<file path="src/rtl/fetch_stage.sv">
// Instruction-fetch stage: PC register, IF/ID pipeline register, stall/redirect/halt handling.
// Optional FETCH_PERF_EN adds fetched/bubble/stall event counters.
module fetch_stage #(
  parameter int unsigned               AWIDTH    = 32,
  parameter int unsigned               DWIDTH    = 32,
  parameter logic [AWIDTH-1:0]         BASE_ADDR = AWIDTH'(32'h0100_0000),
  parameter logic [DWIDTH-1:0]         NOP_INSN  = DWIDTH'(32'h0000_0013)
) (
  input  logic              clk,
  input  logic              reset,
  input  logic              stall,
  input  logic              redirect,
  input  logic [AWIDTH-1:0] redirect_pc,
  output logic [AWIDTH-1:0] imem_addr,
  input  logic [DWIDTH-1:0] imem_data,
  output logic [AWIDTH-1:0] if_id_pc,
  output logic [DWIDTH-1:0] if_id_insn,
  output logic              if_id_valid,
  output logic              halted,
`ifdef FETCH_PERF_EN
  output logic [31:0]       perf_fetched,
  output logic [31:0]       perf_bubbles,
  output logic [31:0]       perf_stalls,
`endif
  output logic              misalign_err
);

  localparam logic [DWIDTH-1:0] ECALL_INSN = DWIDTH'(32'h0000_0073);

  typedef enum logic {ST_RUN, ST_HALT} state_e;

  state_e            state_q, state_d;
  logic [AWIDTH-1:0] pc_q, pc_d;
  logic [AWIDTH-1:0] ifid_pc_q, ifid_pc_d;
  logic [DWIDTH-1:0] ifid_insn_q, ifid_insn_d;
  logic              ifid_valid_q, ifid_valid_d;
  logic              halted_q, halted_d;
  logic              misalign_q, misalign_d;
  logic              load_valid_c, load_bubble_c, stalled_c;
  logic              is_ecall_c;

  assign is_ecall_c = (imem_data == ECALL_INSN);

  // State register
  always_ff @(posedge clk) begin
    if (reset) state_q <= ST_RUN;
    else       state_q <= state_d;
  end

  // Next-state: an unstalled, unredirected ecall fetch is the only way into HALT
  always_comb begin
    state_d = state_q;
    case (state_q)
      ST_RUN:  if (!redirect && !stall && is_ecall_c) state_d = ST_HALT;
      ST_HALT: state_d = ST_HALT;
      default: state_d = ST_RUN;
    endcase
  end

  // Datapath next values and event strobes
  always_comb begin
    pc_d          = pc_q;
    ifid_pc_d     = ifid_pc_q;
    ifid_insn_d   = ifid_insn_q;
    ifid_valid_d  = ifid_valid_q;
    halted_d      = halted_q;
    misalign_d    = misalign_q;
    load_valid_c  = 1'b0;
    load_bubble_c = 1'b0;
    stalled_c     = 1'b0;
    case (state_q)
      ST_RUN: begin
        if (redirect) begin
          pc_d          = {redirect_pc[AWIDTH-1:2], 2'b00};
          ifid_pc_d     = pc_q;
          ifid_insn_d   = NOP_INSN;
          ifid_valid_d  = 1'b0;
          load_bubble_c = 1'b1;
          if (redirect_pc[1:0] != 2'b00) misalign_d = 1'b1;
        end else if (stall) begin
          stalled_c = 1'b1;
        end else begin
          pc_d         = pc_q + AWIDTH'(4);
          ifid_pc_d    = pc_q;
          ifid_insn_d  = imem_data;
          ifid_valid_d = 1'b1;
          load_valid_c = 1'b1;
          if (is_ecall_c) halted_d = 1'b1;
        end
      end
      default: begin
        // Halted: PC frozen, redirects dropped, bubbles flow on unstalled cycles
        if (stall) begin
          stalled_c = 1'b1;
        end else begin
          ifid_pc_d     = pc_q;
          ifid_insn_d   = NOP_INSN;
          ifid_valid_d  = 1'b0;
          load_bubble_c = 1'b1;
        end
      end
    endcase
  end

  always_ff @(posedge clk) begin
    if (reset) begin
      pc_q         <= BASE_ADDR;
      ifid_pc_q    <= BASE_ADDR;
      ifid_insn_q  <= NOP_INSN;
      ifid_valid_q <= 1'b0;
      halted_q     <= 1'b0;
      misalign_q   <= 1'b0;
    end else begin
      pc_q         <= pc_d;
      ifid_pc_q    <= ifid_pc_d;
      ifid_insn_q  <= ifid_insn_d;
      ifid_valid_q <= ifid_valid_d;
      halted_q     <= halted_d;
      misalign_q   <= misalign_d;
    end
  end

  assign imem_addr    = pc_q;
  assign if_id_pc     = ifid_pc_q;
  assign if_id_insn   = ifid_insn_q;
  assign if_id_valid  = ifid_valid_q;
  assign halted       = halted_q;
  assign misalign_err = misalign_q;

`ifdef FETCH_PERF_EN
  logic [31:0] perf_fetched_q, perf_bubbles_q, perf_stalls_q;

  // Free-running wrap-around event counters
  always_ff @(posedge clk) begin
    if (reset) begin
      perf_fetched_q <= 32'd0;
      perf_bubbles_q <= 32'd0;
      perf_stalls_q  <= 32'd0;
    end else begin
      if (load_valid_c)  perf_fetched_q <= perf_fetched_q + 32'd1;
      if (load_bubble_c) perf_bubbles_q <= perf_bubbles_q + 32'd1;
      if (stalled_c)     perf_stalls_q  <= perf_stalls_q + 32'd1;
    end
  end

  assign perf_fetched = perf_fetched_q;
  assign perf_bubbles = perf_bubbles_q;
  assign perf_stalls  = perf_stalls_q;
`else
  logic unused_perf_c;
  assign unused_perf_c = load_valid_c ^ load_bubble_c ^ stalled_c;
`endif

endmodule

</file>
<file path="config.mk">
export PLATFORM = asap7
export DESIGN_NAME = fetch_stage
export DESIGN_NICKNAME = d
export VERILOG_FILES = /design/src/rtl/fetch_stage.sv
export SDC_FILE = /design/constraint.sdc
export NUM_CORES = 1
export LEC_CHECK = 0
export BUFFER_PORTS_ARGS = -buffer_cell BUFx4_ASAP7_75t_R
export CAP_MARGIN = 20
export CORE_ASPECT_RATIO = 0.8
export CORE_UTILIZATION = 35
export CORNER = WC
export DETAILED_ROUTE_END_ITERATION = 16
export PLACE_DENSITY = 0.67
export SLEW_MARGIN = 20
export SYNTH_ARGS = -nofsm -noshare
export SYNTH_HDL_FRONTEND = slang
export SYNTH_SLANG_ARGS = --single-unit
</file>
<file path="constraint.sdc">
# times in ps, capacitances in fF
create_clock -name clk -period 690 [get_ports clk]
set_input_delay 69 -clock clk [delete_from_list [all_inputs] [get_ports clk]]
set_output_delay 69 -clock clk [all_outputs]
set_load 2 [all_outputs]
</file>
## Word level (Yosys, flattened, before mapping)

Cells that the tools add are included.

| storage, ports and cells | value |
|---|---|
| logic and storage cells | 38 |
| output and inout bits | 99 |
| input port bits | 68 |
| flip-flop bits (word level) | 100 |

| cells by class | value |
|---|---|
| eq/ne operators | 3 |
| $add $sub $neg | 1 |
| bitwise operators | 3 |
| reductions and logical operators | 9 |
| mux-type cells | 15 |

Operators with widths:

| operator | number |
|---|---|
| 32-bit two-way mux | 9 |
| 32-bit by 3-bit adder with 32-bit output (second input constant) | 1 |
| 32-bit by 7-bit == test with 1-bit output (second input constant) | 1 |
| 1-bit two-way mux | 5 |
| 2-bit AND reduction | 2 |
| 4-bit AND reduction | 1 |
| 1-bit NOT | 3 |
| 3-bit AND reduction | 1 |
| 1-bit logical AND | 2 |
| 1-bit logical NOT | 2 |
| 2-bit by 1-bit != test with 1-bit output (second input constant) | 1 |
| 2-bit != test (second input constant) | 1 |
| 1-bit case mux with 2 select lines | 1 |
| 2-bit nonzero test | 1 |

## Logic depth before layout (Yosys ltp)

Gate-level depths: netlist (run 1).

| logic depth | value |
|---|---|
| depth after elaboration | 5 |
| depth in mapped cells | 9 |

## Least setup slack after synthesis (run 1)

No wires, ideal clock.

| timing | value |
|---|---|
| path kind | reg-to-reg |
| from | register pc_q[4] (netlist: imem_addr[4]) |
| to | register pc_q[31] (netlist: imem_addr[31]) |
| clock period less this slack | 507.7 ps |
| arrival time | 478.9 ps |
| cell stages (with the launch flop) | 9 |
| slack | 182.3 ps |
| path buffers | 3 |
| data required time | 661.2 ps |
| cell sequence | DFFHQNx1 > OR5x1 > BUFx6f > OR5x1 > BUFx6f > BUFx12f > NOR3x1 > AND5x1 > OA31x2 |

| between the ends | value |
|---|---|
| longest elaborated chain between the ends | 3 |

RTL lines:

| what | RTL line | source |
|---|---|---|
| start, declared | 33 | `logic [AWIDTH-1:0] pc_q, pc_d;` |
| start signal, assigned | 114 | `pc_q <= pc_d;` |
| 32-bit by 3-bit adder with 32-bit output | 83 | `pc_d = pc_q + AWIDTH'(4);` |
| 32-bit two-way mux | 80 | `end else if (stall) begin` |
| 32-bit two-way mux | 73 | `if (redirect) begin` |

Every way passes these cells. The select of a mux whose other input is x is not followed.
A chain may end at the register's enable or synchronous reset.

## Worst setup path after layout (run 1)

| timing | value |
|---|---|
| from | register pc_q[2] (netlist: imem_addr[2]) |
| to | register pc_q[21] (netlist: imem_addr[21]) |

Same word-level chain as after synthesis.

==> metrics, run 1 <==
outcome=complete, no violations; number of standard cells after synthesis=approximately 620; routed wirelength normalized by instance count=roughly 2.3 um; Placement Cell Area=86.47 um2; clock tree from TritonCTS=built; Sequential Power Share=46.5%; design area=roughly 90 um2; Starting DRT DRC Count=roughly 110; critical path's top delay family=simple AND/OR/NAND/NOR gates; number of setup buffers added after CTS=0; RSZ-0062 raised after global routing=false; effective utilization at floorplan=35.85%; data arrival time at the worst-slack endpoint=~650 ps; Worst Setup Slack post-DPL=~150 ps; total CTS buffers=9; crit path cell chain=OR5x1 -> OR5x1 -> BUFx2 -> OR4x1 -> OA21x2 -> AO32x1; root buf cell=BUFx4_ASAP7_75t_R; Clock power frac=about a third; core area=between 200 and 250 um2; HPWL reported at the end of detailed placement=1349 um; layout net count=approximately 800; # rows=47; via count of the first global-routing pass=5335; kind of end point of the critical path=register; global-route wire length before repair=approximately 2900 um; max frequency=roughly 1800 MHz; final hold violation count=0; cell area power density=between 3000 and 4000 mW/mm2; relative contribution of combinational cells to total power=a little over a fifth; fraction of layout instances using a drive strength above 1=41.53%; area of the die=between 200 and 300 um2; top-count cell post-synth=INVx1_ASAP7_75t_R; net switching share of the total power=roughly 25%; total number of yosys warnings=1; Setup Crit Path Kind=reg -> reg; routed vias/inst=approximately 7.4; Max-slew headroom=roughly 34%; post-synth top area share=38.11%; setup slack of the worst register-to-register path=roughly 140 ps; Tightest Pin Transition=roughly 210 ps; diode count=0; Detailed Routing Iterations Pass 1=4; max-cap violation count=0; largest net degree at the start of global routing=63; leakage power figure=around 1200 nW; total of cells resized after clock tree synthesis=0; area leader, netlist=DFFHQNx1_ASAP7_75t_R; number of vias in the routed layout=approximately 6000; highest cell delay on the worst timing path=about 130 ps; Total Power Consumption=around 0.0003 W; global-route congestion overflow total=0; highest net fanout along the worst path=10; DRT antenna net count=0; weighted congestion reported at the end of routability-driven placement=around 0.55; die span in x=18.20 um; IR drop worst, VDD=about 0.0019 V; number of buffer cells added on primary ports=approximately 160; main flop type after synthesis=DFFHQNx1_ASAP7_75t_R; Worst Hold Margin=11.11 ps; maximum buffer depth of the clock tree=2; Hold Crit Class=in -> reg; number of max-slew violations in the final report=0; required time at the worst-slack endpoint=~800 ps; Most common cell on crit path=OR5x1_ASAP7_75t_R; mean instance size in the synthesized netlist=around 0.12 um2; relative area change from synthesis to final layout=22.13%; cell internal power dissipation=0.0002280 W; aggregate routed wire length=1907 um; cell types with the largest area share after synthesis=DFFHQNx1_ASAP7_75t_R 38%, BUFx2_ASAP7_75t_R 8.2%, AO32x1_ASAP7_75t_R 7.0%, INVx1_ASAP7_75t_R 6.7%, OA211x2_ASAP7_75t_R 6.2%; number of distinct library cell variants in the gate-level netlist after synthesis=37; ratio of final minimum period to clock period=between 70% and 80%; async set-or-reset flop fraction in the synthesized netlist=0%; number of buffer and inverter instances along the worst setup path=1; Tot GR Track Use=8.287%; Clock Skews=7.023 ps; post-layout minimum cycle time=approximately 550 ps; DRC Markers=0; Finish-stage setup viols=0; register clock-pin slew on the reported worst setup and hold paths=44 ps; number of hold buffers added after CTS=0; share of the yosys chip area belonging to registers=around two fifths; setup TNS after final layout=0 ps; post-synthesis instance area=roughly 73 um2; switching power of the nets=0.00007829 W; smallest setup slack after layout=roughly 140 ps; ranking of synthesized cells by instance count=112 x INVx1_ASAP7_75t_R, 96 x DFFHQNx1_ASAP7_75t_R, 83 x BUFx2_ASAP7_75t_R, 44 x AO32x1_ASAP7_75t_R, 41 x AND2x2_ASAP7_75t_R; clock sink count=96; I/O pin total=167; insertion delay of the later-clocked pin in the worst-skew pair=about 99 ps; slowest stage cell, crit path=OR5x1_ASAP7_75t_R; nature of the critical path startpoint=register; die outline height=roughly 15 um; # H-tree levels=3; number of storage elements in the synthesis netlist=96
## flip-flops by register name (all words and copies together) (netlist names)
signal / flops
halted: 1
if_id_insn: 32
if_id_pc: 30
if_id_valid: 1
imem_addr: 30
misalign_err: 1
state_q: 1
## power groups by stage
stage | registers [W] | clock network [W] | logic (W)
2_1_floorplan | 0.000148 | 0 | 0.0000432
3_3_place_gp | 0.000148 | 0 | 0.0000640
4_1_cts | 0.000143 | 0.000101 | 0.0000643
5_1_grt | 0.000143 | 0.000105 | 0.0000678
3_5_place_dp | 0.000148 | 0 | 0.0000641
6_report | 0.000143 | 0.0000997 | 0.0000647
## per-layer routing
metal	wire length [um]	track usage, %
M7	0	0
M6	0	0
M5	99	3.022
M4	213	3.760
M3	788	13.72
M2	807	20.61
## worst reg2reg max path, stage delays in order (launching register included)
cell and delay [ps]:
DFFHQNx1_ASAP7_75t_R 114, OR5x1_ASAP7_75t_R 80, OR5x1_ASAP7_75t_R 128, BUFx2_ASAP7_75t_R 78, OR4x1_ASAP7_75t_R 73, OA21x2_ASAP7_75t_R 32
AO32x1_ASAP7_75t_R 46
## cell families after synthesis
logic type	after synthesis	share of synthesized area [%]
XOR/XNOR	1	0.2382
AND/OR/NAND/NOR	145	18.56
other	1	0.05955
flip-flops	96	38.11
buffers and inverters	202	16.26
AO/OA/AOI/OAI	172	26.78
## stage by stage
| stage | utilization, % | instances |
|---|---|---|
| final | 43.78 | 814 |
| after detailed placement | 42.20 | 794 |
| after global placement | 42.20 | 794 |
| after CTS | 43.43 | 810 |
| after floorplan | - | 620 |
| after global routing | 43.78 | 814 |
## cells in the final DEF (no fill, tap or decap), types with 8 or more instances in the layout
cell type             instances
AND2x2_ASAP7_75t_R           41
BUFx4_ASAP7_75t_R           171
DFFHQNx1_ASAP7_75t_R         96
OA21x2_ASAP7_75t_R           14
AO22x1_ASAP7_75t_R            8
OR3x1_ASAP7_75t_R            40
AO32x1_ASAP7_75t_R           44
AO21x1_ASAP7_75t_R           39
AND3x1_ASAP7_75t_R            8
INVx1_ASAP7_75t_R           110
OA211x2_ASAP7_75t_R          39
NOR2x1_ASAP7_75t_R           10
OAI21x1_ASAP7_75t_R          10
OR4x1_ASAP7_75t_R            19
## final cells by class
class / instances / area, um2
tie cells: 4 / 0.1750
multi-input cells: 318 / 33.48
flip-flops and latches: 96 / 27.99
fillers: 1094 / 115.2
inverters: 113 / 5.016
repair buffers: 173 / 17.80
well taps: 94 / 2.741
clock inverters: 1 / 0.07290
clock buffers: 15 / 2.435
## path summary, 6_finish.rpt
| path | start | depth (start not counted) | end |
|---|---|---|---|
| max reg2reg | imem_addr[2] | 6 | imem_addr[21] |
| min | reset | 2 | state_q |
| min reg2reg | halted | 1 | halted |
| max | imem_addr[2] | 6 | imem_addr[21] |
Power figures use the tool's default switching activity.
==> run 2, diff against run 1 <==
--- a/config.mk
+++ b/config.mk
@@ -5,13 +5,14 @@
 export SDC_FILE = /design/constraint.sdc
 export NUM_CORES = 1
 export LEC_CHECK = 0
+export ABC_AREA = 1
 export BUFFER_PORTS_ARGS = -buffer_cell BUFx4_ASAP7_75t_R
 export CAP_MARGIN = 20
 export CORE_ASPECT_RATIO = 0.8
 export CORE_UTILIZATION = 35
 export CORNER = WC
 export DETAILED_ROUTE_END_ITERATION = 16
-export PLACE_DENSITY = 0.67
+export PLACE_DENSITY = 0.68
 export SLEW_MARGIN = 20
 export SYNTH_ARGS = -nofsm -noshare
 export SYNTH_HDL_FRONTEND = slang
==> constraint.sdc (replaced) <==
# times in ps, capacitances in fF
create_clock -name clk -period 460 [get_ports clk]
set_input_delay 46 -clock clk [delete_from_list [all_inputs] [get_ports clk]]
set_output_delay 46 -clock clk [all_outputs]
set_load 2 [all_outputs]
==> run 2 against run 1 <==
Net effect: register-to-register slack got worse by 110 ps; first-iteration DRC count increased by 13%; count of clock-buffer cells in the layout decreased by 5; utilization increased by 1.6 points; die area increased by 4.2%; critical path depth unchanged; non-clock buffer count increased by 8; largest cell class unchanged; highest routed layer unchanged.
==> metrics, run 2 <==
outcome=complete, no violations; global-route wire length before repair=between 2000 and 3000 um; endpoint of the worst register-to-register path=imem_addr[14]; max frequency=2328 MHz; routed wirelength normalized by instance count=about 2.1 um; number of buffer and inverter instances along the worst setup path=2; relative area change from synthesis to final layout=26.36%; Setup Crit Path Kind=reg -> reg; dominant combinational cell family by area after synthesis=compound AO/OA/AOI/OAI gates; Sequential Power Share=a little under half; fraction of layout instances using a drive strength above 1=a little over two fifths; largest net degree at the start of global routing=54; fillcell total=~1200; cell types with the largest area share after synthesis=DFFHQNx1_ASAP7_75t_R 36%, OA21x2_ASAP7_75t_R 11%, NAND2x1_ASAP7_75t_R 7.2%, INVx1_ASAP7_75t_R 6.2%, NOR2x1_ASAP7_75t_R 6.1%; die outline height=roughly 15 um; core area=between 200 and 250 um2; Detailed Routing Iterations Pass 1=4; net switching share of the total power=about 30%; ratio of final minimum period to clock period=between 90 and 100%; slowest stage cell, crit path=DFFHQNx1_ASAP7_75t_R; clock tree from TritonCTS=built; final hold violation count=0; synthesized-area fraction occupied by adder cells=0%; die span in x=roughly 19 um; Finish-stage setup viols=0; DRC Markers=0; post-layout minimum cycle time=roughly 430 ps; number of buffer cells added on primary ports=162; cell area power density=about 4600 mW/mm2; Hold Crit Depth=4; highest net fanout along the worst path=27; maximum buffer depth of the clock tree=2; top-count cell post-synth=INVx1_ASAP7_75t_R; setup TNS after final layout=0 ps; switching power of the nets=around 0.00013 W; routed vias/inst=about 6.6; basic-gate share of the synthesized area counting and, or, nand and nor cells=23.70%; global-route congestion overflow total=0; RSZ-0062 raised after global routing=false; relative contribution of combinational cells to total power=between 20% and 30%; critical path's top delay family=compound AO/OA/AOI/OAI gates; placed cell count=886; Max-slew headroom=27.05%; number of distinct library cell variants in the gate-level netlist after synthesis=26; post-synthesis instance area=roughly 77 um2; clock sink count=96; # H-tree levels=3; area of the die=~280 um2; final instance count without filler cells=about 910; number of standard cells after synthesis=approximately 660; root buf cell=BUFx4_ASAP7_75t_R; share of the yosys chip area belonging to registers=a little over a third; area fraction in compound gates after synthesis=28.44%; async set-or-reset flop fraction in the synthesized netlist=0%; layout net count=~880; I/O pin total=167; HPWL reported at the end of detailed placement=about 1400 um; hold path endpoint=imem_addr[15]; Clock power frac=between 20% and 30%; launch instance of the worst min-delay path=redirect_pc[15]; main flop type after synthesis=DFFHQNx1_ASAP7_75t_R; aggregate routed wire length=1906 um; number of storage elements in the synthesis netlist=96; flip-flop count of the largest register, all copies and words added=32; leakage power figure=roughly 1300 nW; # rows=between 40 and 50; number of vias in the routed layout=roughly 6000; required time at the worst-slack endpoint=approximately 540 ps; area leader, netlist=DFFHQNx1_ASAP7_75t_R; count of cells along the worst register-to-register path=6; crit path cell chain=INVx1 -> AO21x2 -> INVx2 -> OA21x2 -> AO21x1 -> AND2x2; effective utilization at floorplan=~36%; DRT antenna net count=0; Starting DRT DRC Count=between 100 and 150; nature of the critical path startpoint=register; Tightest Pin Transition=between 200 and 250 ps; IR drop worst, VDD=~0.0021 V; total number of yosys warnings=1; register clock-pin slew on the reported worst setup and hold paths=roughly 50 ps; total CTS buffers=9; setup slack of the worst register-to-register path=31 ps; most frequent standard cell in the layout excluding fill and tap cells=BUFx4_ASAP7_75t_R; Tot GR Track Use=under 10%; smallest setup slack after layout=30.53 ps; post-synth top area share=a little over a third; Hold Crit Class=in -> reg; ranking of synthesized cells by instance count=109 x INVx1_ASAP7_75t_R, 96 x DFFHQNx1_ASAP7_75t_R, 81 x OA21x2_ASAP7_75t_R, 63 x NAND2x1_ASAP7_75t_R, 54 x NOR2x1_ASAP7_75t_R; via count of the first global-routing pass=5668; diode count=0; data arrival time at the worst-slack endpoint=around 510 ps; insertion delay of the later-clocked pin in the worst-skew pair=100 ps; cell internal power dissipation=about 0.00031 W; kind of end point of the critical path=register; max-cap violation count=0; xor-xnor portion of the synthesized cell area=less than 1%; weighted congestion reported at the end of routability-driven placement=roughly 0.55; total of cells resized after clock tree synthesis=0; mean instance size in the synthesized netlist=0.1169 um2; number of max-slew violations in the final report=0; highest cell delay on the worst timing path=between 100 and 150 ps; most frequent cells in the layout=171 x BUFx4_ASAP7_75t_R, 106 x INVx1_ASAP7_75t_R, 96 x DFFHQNx1_ASAP7_75t_R; Worst Setup Slack post-DPL=between 30 and 40 ps; Clock Skews=around 7.3 ps; worst reg2reg path startpoint=state_q
run 2: cell types whose count changed in the layout (fill, tap and decap cells not counted), sizes merged, moves of 30 or more:
cell / change
NAND2: +57
AOI21: +30
OA211: -35
OA21: +67
OR3: -41
NOR2: +47
run 2: power by group through the flow:
stage          clock (W)  sequential [W]  combinational [W]
2_1_floorplan          0        0.000221          0.0000671
4_1_cts         0.000133        0.000214           0.000105
6_report        0.000131        0.000214           0.000105
3_3_place_gp           0        0.000222           0.000104
3_5_place_dp           0        0.000222           0.000104
5_1_grt         0.000139        0.000215           0.000110
run 2: kinds of logic (layout without fill, tap and decap cells):
family / Yosys count / after routing
xor gates and xnor gates: 3 / 3
DFF: 96 / 96
AOI/OAI and AO/OA: 202 / 202
and+or+nand+nor: 199 / 199
other: 1 / 4
buffers and inverters: 157 / 309
run 2: stage by stage:
| stage | total power, W | util [%] | cell area, um2 | hold WS (ps) |
|---|---|---|---|---|
| 3_3_place_gp | 0.0003267 | 43.95 | 94.11 | 78.88 |
| 6_report | 0.0004499 | 45.40 | 97.23 | 6.776 |
| 4_1_cts | 0.0004527 | 45.30 | 97.02 | 2.461 |
| 2_1_floorplan | 0.0002885 | - | 77.08 | 56.35 |
| 5_1_grt | 0.0004642 | 45.40 | 97.23 | 0.1027 |
| 3_5_place_dp | 0.0003268 | 43.95 | 94.11 | 79.69 |
run 2: how the worst max path moves through the flow:
stage	startpoint	end	cells past startpoint
floorplan	imem_addr[4]	imem_addr[15]	7
global route	state_q	imem_addr[7]	6
finish	state_q	imem_addr[14]	6
detailed placement	state_q	imem_addr[7]	6
global placement	state_q	imem_addr[7]	6
CTS	state_q	imem_addr[7]	6
run 2: worst reg2reg max path: cells and delay by family (launching register included):
kind / cells / stage delay, ps
AOI/OAI and AO/OA: 3 / 151
buffers and inverters: 2 / 116
DFF: 1 / 116
and+or+nand+nor: 1 / 28
run 2: cell type report:
class | instances | area [um2] | share of cell area, %
clock buffer | 10 | 1.356 | 1.395
clock inverter | 6 | 1.254 | 1.290
inverter | 112 | 5.016 | 5.158
multi-input combinational | 404 | 40.62 | 41.78
sequential | 96 | 27.99 | 28.79
tap | 96 | 2.799 | 2.879
tie | 4 | 0.1750 | 0.1799
timing repair buffer | 181 | 18.02 | 18.53
run 2: layer usage:
layer  vias up  part of all wire [%]  wire length, um  global-route usage [%]
M6           0                     0                0                       0
M5           0                   4.0               77                   2.477
M7           -                     0                0                       0
M2        3147                    40              761                   18.41
M1        2420                     -                -                       -
M3         381                    41              779                   14.15
M4          81                    15              287                   5.693
run 2: timing repair:
| item | CTS | global route |
|---|---|---|
| setup buffers | 0 | 0 |
| endpoints found under the hold margin | 4 | 3 |
| hold buffers | 4 | 3 |
==> run 3, diff against run 2 <==
--- a/config.mk
+++ b/config.mk
@@ -9,10 +9,10 @@
 export BUFFER_PORTS_ARGS = -buffer_cell BUFx4_ASAP7_75t_R
 export CAP_MARGIN = 20
 export CORE_ASPECT_RATIO = 0.8
-export CORE_UTILIZATION = 35
+export CORE_UTILIZATION = 30
 export CORNER = WC
 export DETAILED_ROUTE_END_ITERATION = 16
-export PLACE_DENSITY = 0.68
+export PLACE_DENSITY = 0.62
 export SLEW_MARGIN = 20
 export SYNTH_ARGS = -nofsm -noshare
 export SYNTH_HDL_FRONTEND = slang
==> run 3 against run 2 <==
Net effect: cell count increased by 1.1%; count of clock-buffer cells in the layout is 1 lower; via count barely moved; die area rose by 15%; worst setup slack better by 13 ps; clock skew rose by 0.60 ps; largest cell class unchanged.
==> metrics, run 3 (same netlist as run 2, synthesis figures left out) <==
diode count=0; RSZ-0062 raised after global routing=false; number of setup buffers added after CTS=0; Tot GR Track Use=under 10%; area of the die=~320 um2; kind of end point of the critical path=register; layout net count=~880; launch point of the worst path=state_q; # rows=52; Tightest Pin Transition=around 240 ps; most frequent cells in the layout=171 x BUFx4_ASAP7_75t_R, 106 x INVx1_ASAP7_75t_R, 96 x DFFHQNx1_ASAP7_75t_R; effective utilization at floorplan=between 30% and 40%; routed wirelength normalized by instance count=between 2 and 2.5 um; Finish-stage setup viols=0; core area=approximately 250 um2; nature of the critical path startpoint=register; launch instance of the worst min-delay path=redirect_pc[15]; insertion delay of the later-clocked pin in the worst-skew pair=slightly above 100 ps; post-layout minimum cycle time=between 400 and 500 ps; cell area power density=4499 mW/mm2; Clock Skews=7.890 ps; outcome=complete, no violations; root buf cell=BUFx4_ASAP7_75t_R; setup TNS after final layout=0 ps; flip-flop count of the largest register, all copies and words added=32; required time at the worst-slack endpoint=between 500 and 600 ps; clock sink count=96; routed vias/inst=6.565; Hold Crit Class=in -> reg; endpoint of the worst register-to-register path=if_id_pc[10]; max frequency=roughly 2400 MHz; Setup Crit Path Kind=reg -> reg; via count of the first global-routing pass=around 5600; leakage power figure=about 1300 nW; Max-slew headroom=roughly 26%; count of cells along the worst register-to-register path=5; global-route wire length before repair=around 3000 um; Detailed Routing Iterations Pass 1=2; number of vias in the routed layout=about 6000; ratio of final minimum period to clock period=90.57%; Starting DRT DRC Count=approximately 120; clock tree from TritonCTS=built; most frequent standard cell in the layout excluding fill and tap cells=BUFx4_ASAP7_75t_R; weighted congestion reported at the end of routability-driven placement=around 0.56; final hold violation count=0; total of cells resized after clock tree synthesis=0; global-route congestion overflow total=0; data arrival time at the worst-slack endpoint=a little under 500 ps; end point of the critical path=if_id_pc[10]; worst reg2reg path startpoint=state_q; maximum buffer depth of the clock tree=2; setup slack of the worst register-to-register path=around 43 ps; number of max-slew violations in the final report=0; total CTS buffers=9; register clock-pin slew on the reported worst setup and hold paths=between 50 and 60 ps; aggregate routed wire length=1970 um; # H-tree levels=3; highest net fanout along the worst path=39; Worst Hold Margin=6.468 ps; die span in x=19.91 um; DRC Markers=0; IR drop worst, VDD=about 0.0015 V; relative area change from synthesis to final layout=26.79%; DRT antenna net count=0; number of buffer cells added on primary ports=between 150 and 200; max-cap violation count=0; HPWL reported at the end of detailed placement=between 1000 and 1500 um; largest net degree at the start of global routing=50; fraction of layout instances using a drive strength above 1=a little over two fifths; I/O pin total=167; die outline height=around 16 um
==> run 3: what timing repair did <==
item,in CTS,in global routing
endpoints found under the setup margin,0,0
hold buffers,3,8
hold endpoints to repair,3,8
==> run 3: worst min-delay path by stage <==
stage,endpoint,slack (ps),cells past startpoint
2_1_floorplan,imem_addr[11],56,2
6_report,imem_addr[15],6,4
5_1_grt,if_id_insn[2],0.03,3
3_5_place_dp,halted,80,1
4_1_cts,imem_addr[3],0.7,3
3_3_place_gp,halted,79,1
==> run 3: through the flow <==
stage	power (W)	worst slack (ps)	cells	utilization (%)	cell area [um2]
final	0.0004390	43.38	919	38.88	97.57
after global routing	0.0004537	31.56	919	38.88	97.57
after CTS	0.0004419	44.05	911	38.65	96.99
after detailed placement	0.0003272	55.20	892	37.62	94.41
after global placement	0.0003271	54.89	892	37.62	94.41
after floorplan	0.0002885	86.02	661	-	77.08
==> run 3: routing by layer <==
metal / wire length [um] / GRT usage (%) / vias up
M1: - / - / 2424
M7: 0 / 0 / -
M3: 810 / 12.66 / 333
M6: 0 / 0 / 0
M5: 64 / 1.832 / 0
M2: 833 / 17.41 / 3195
M4: 262 / 4.869 / 81
==> run 3: area by class of cell <==
cell class	instances	area, um2
clock buffer	9	0.9185
fill	1289	153.4
sequential	96	27.99
clock inverter	7	1.443
inverter	112	5.016
tap	104	3.033
tie	4	0.1750
multi-input combinational	404	40.62
timing repair buffer	183	18.37
==> run 3: power breakdown <==
group          leakage [nW]  switching, W  total (W)  internal, W
registers               263    0.00000739   0.000214     0.000207
clock network          31.0     0.0000808   0.000119    0.0000386
logic                  1020     0.0000494   0.000105    0.0000550
==> run 3: worst max-delay path, stage by stage, from the launching register on <==
cell and delay, ps:
DFFHQNx1_ASAP7_75t_R 117, AND2x4_ASAP7_75t_R 55, NOR2x1_ASAP7_75t_R 28, BUFx3_ASAP7_75t_R 74, OA21x2_ASAP7_75t_R 62, OA21x2_ASAP7_75t_R 32
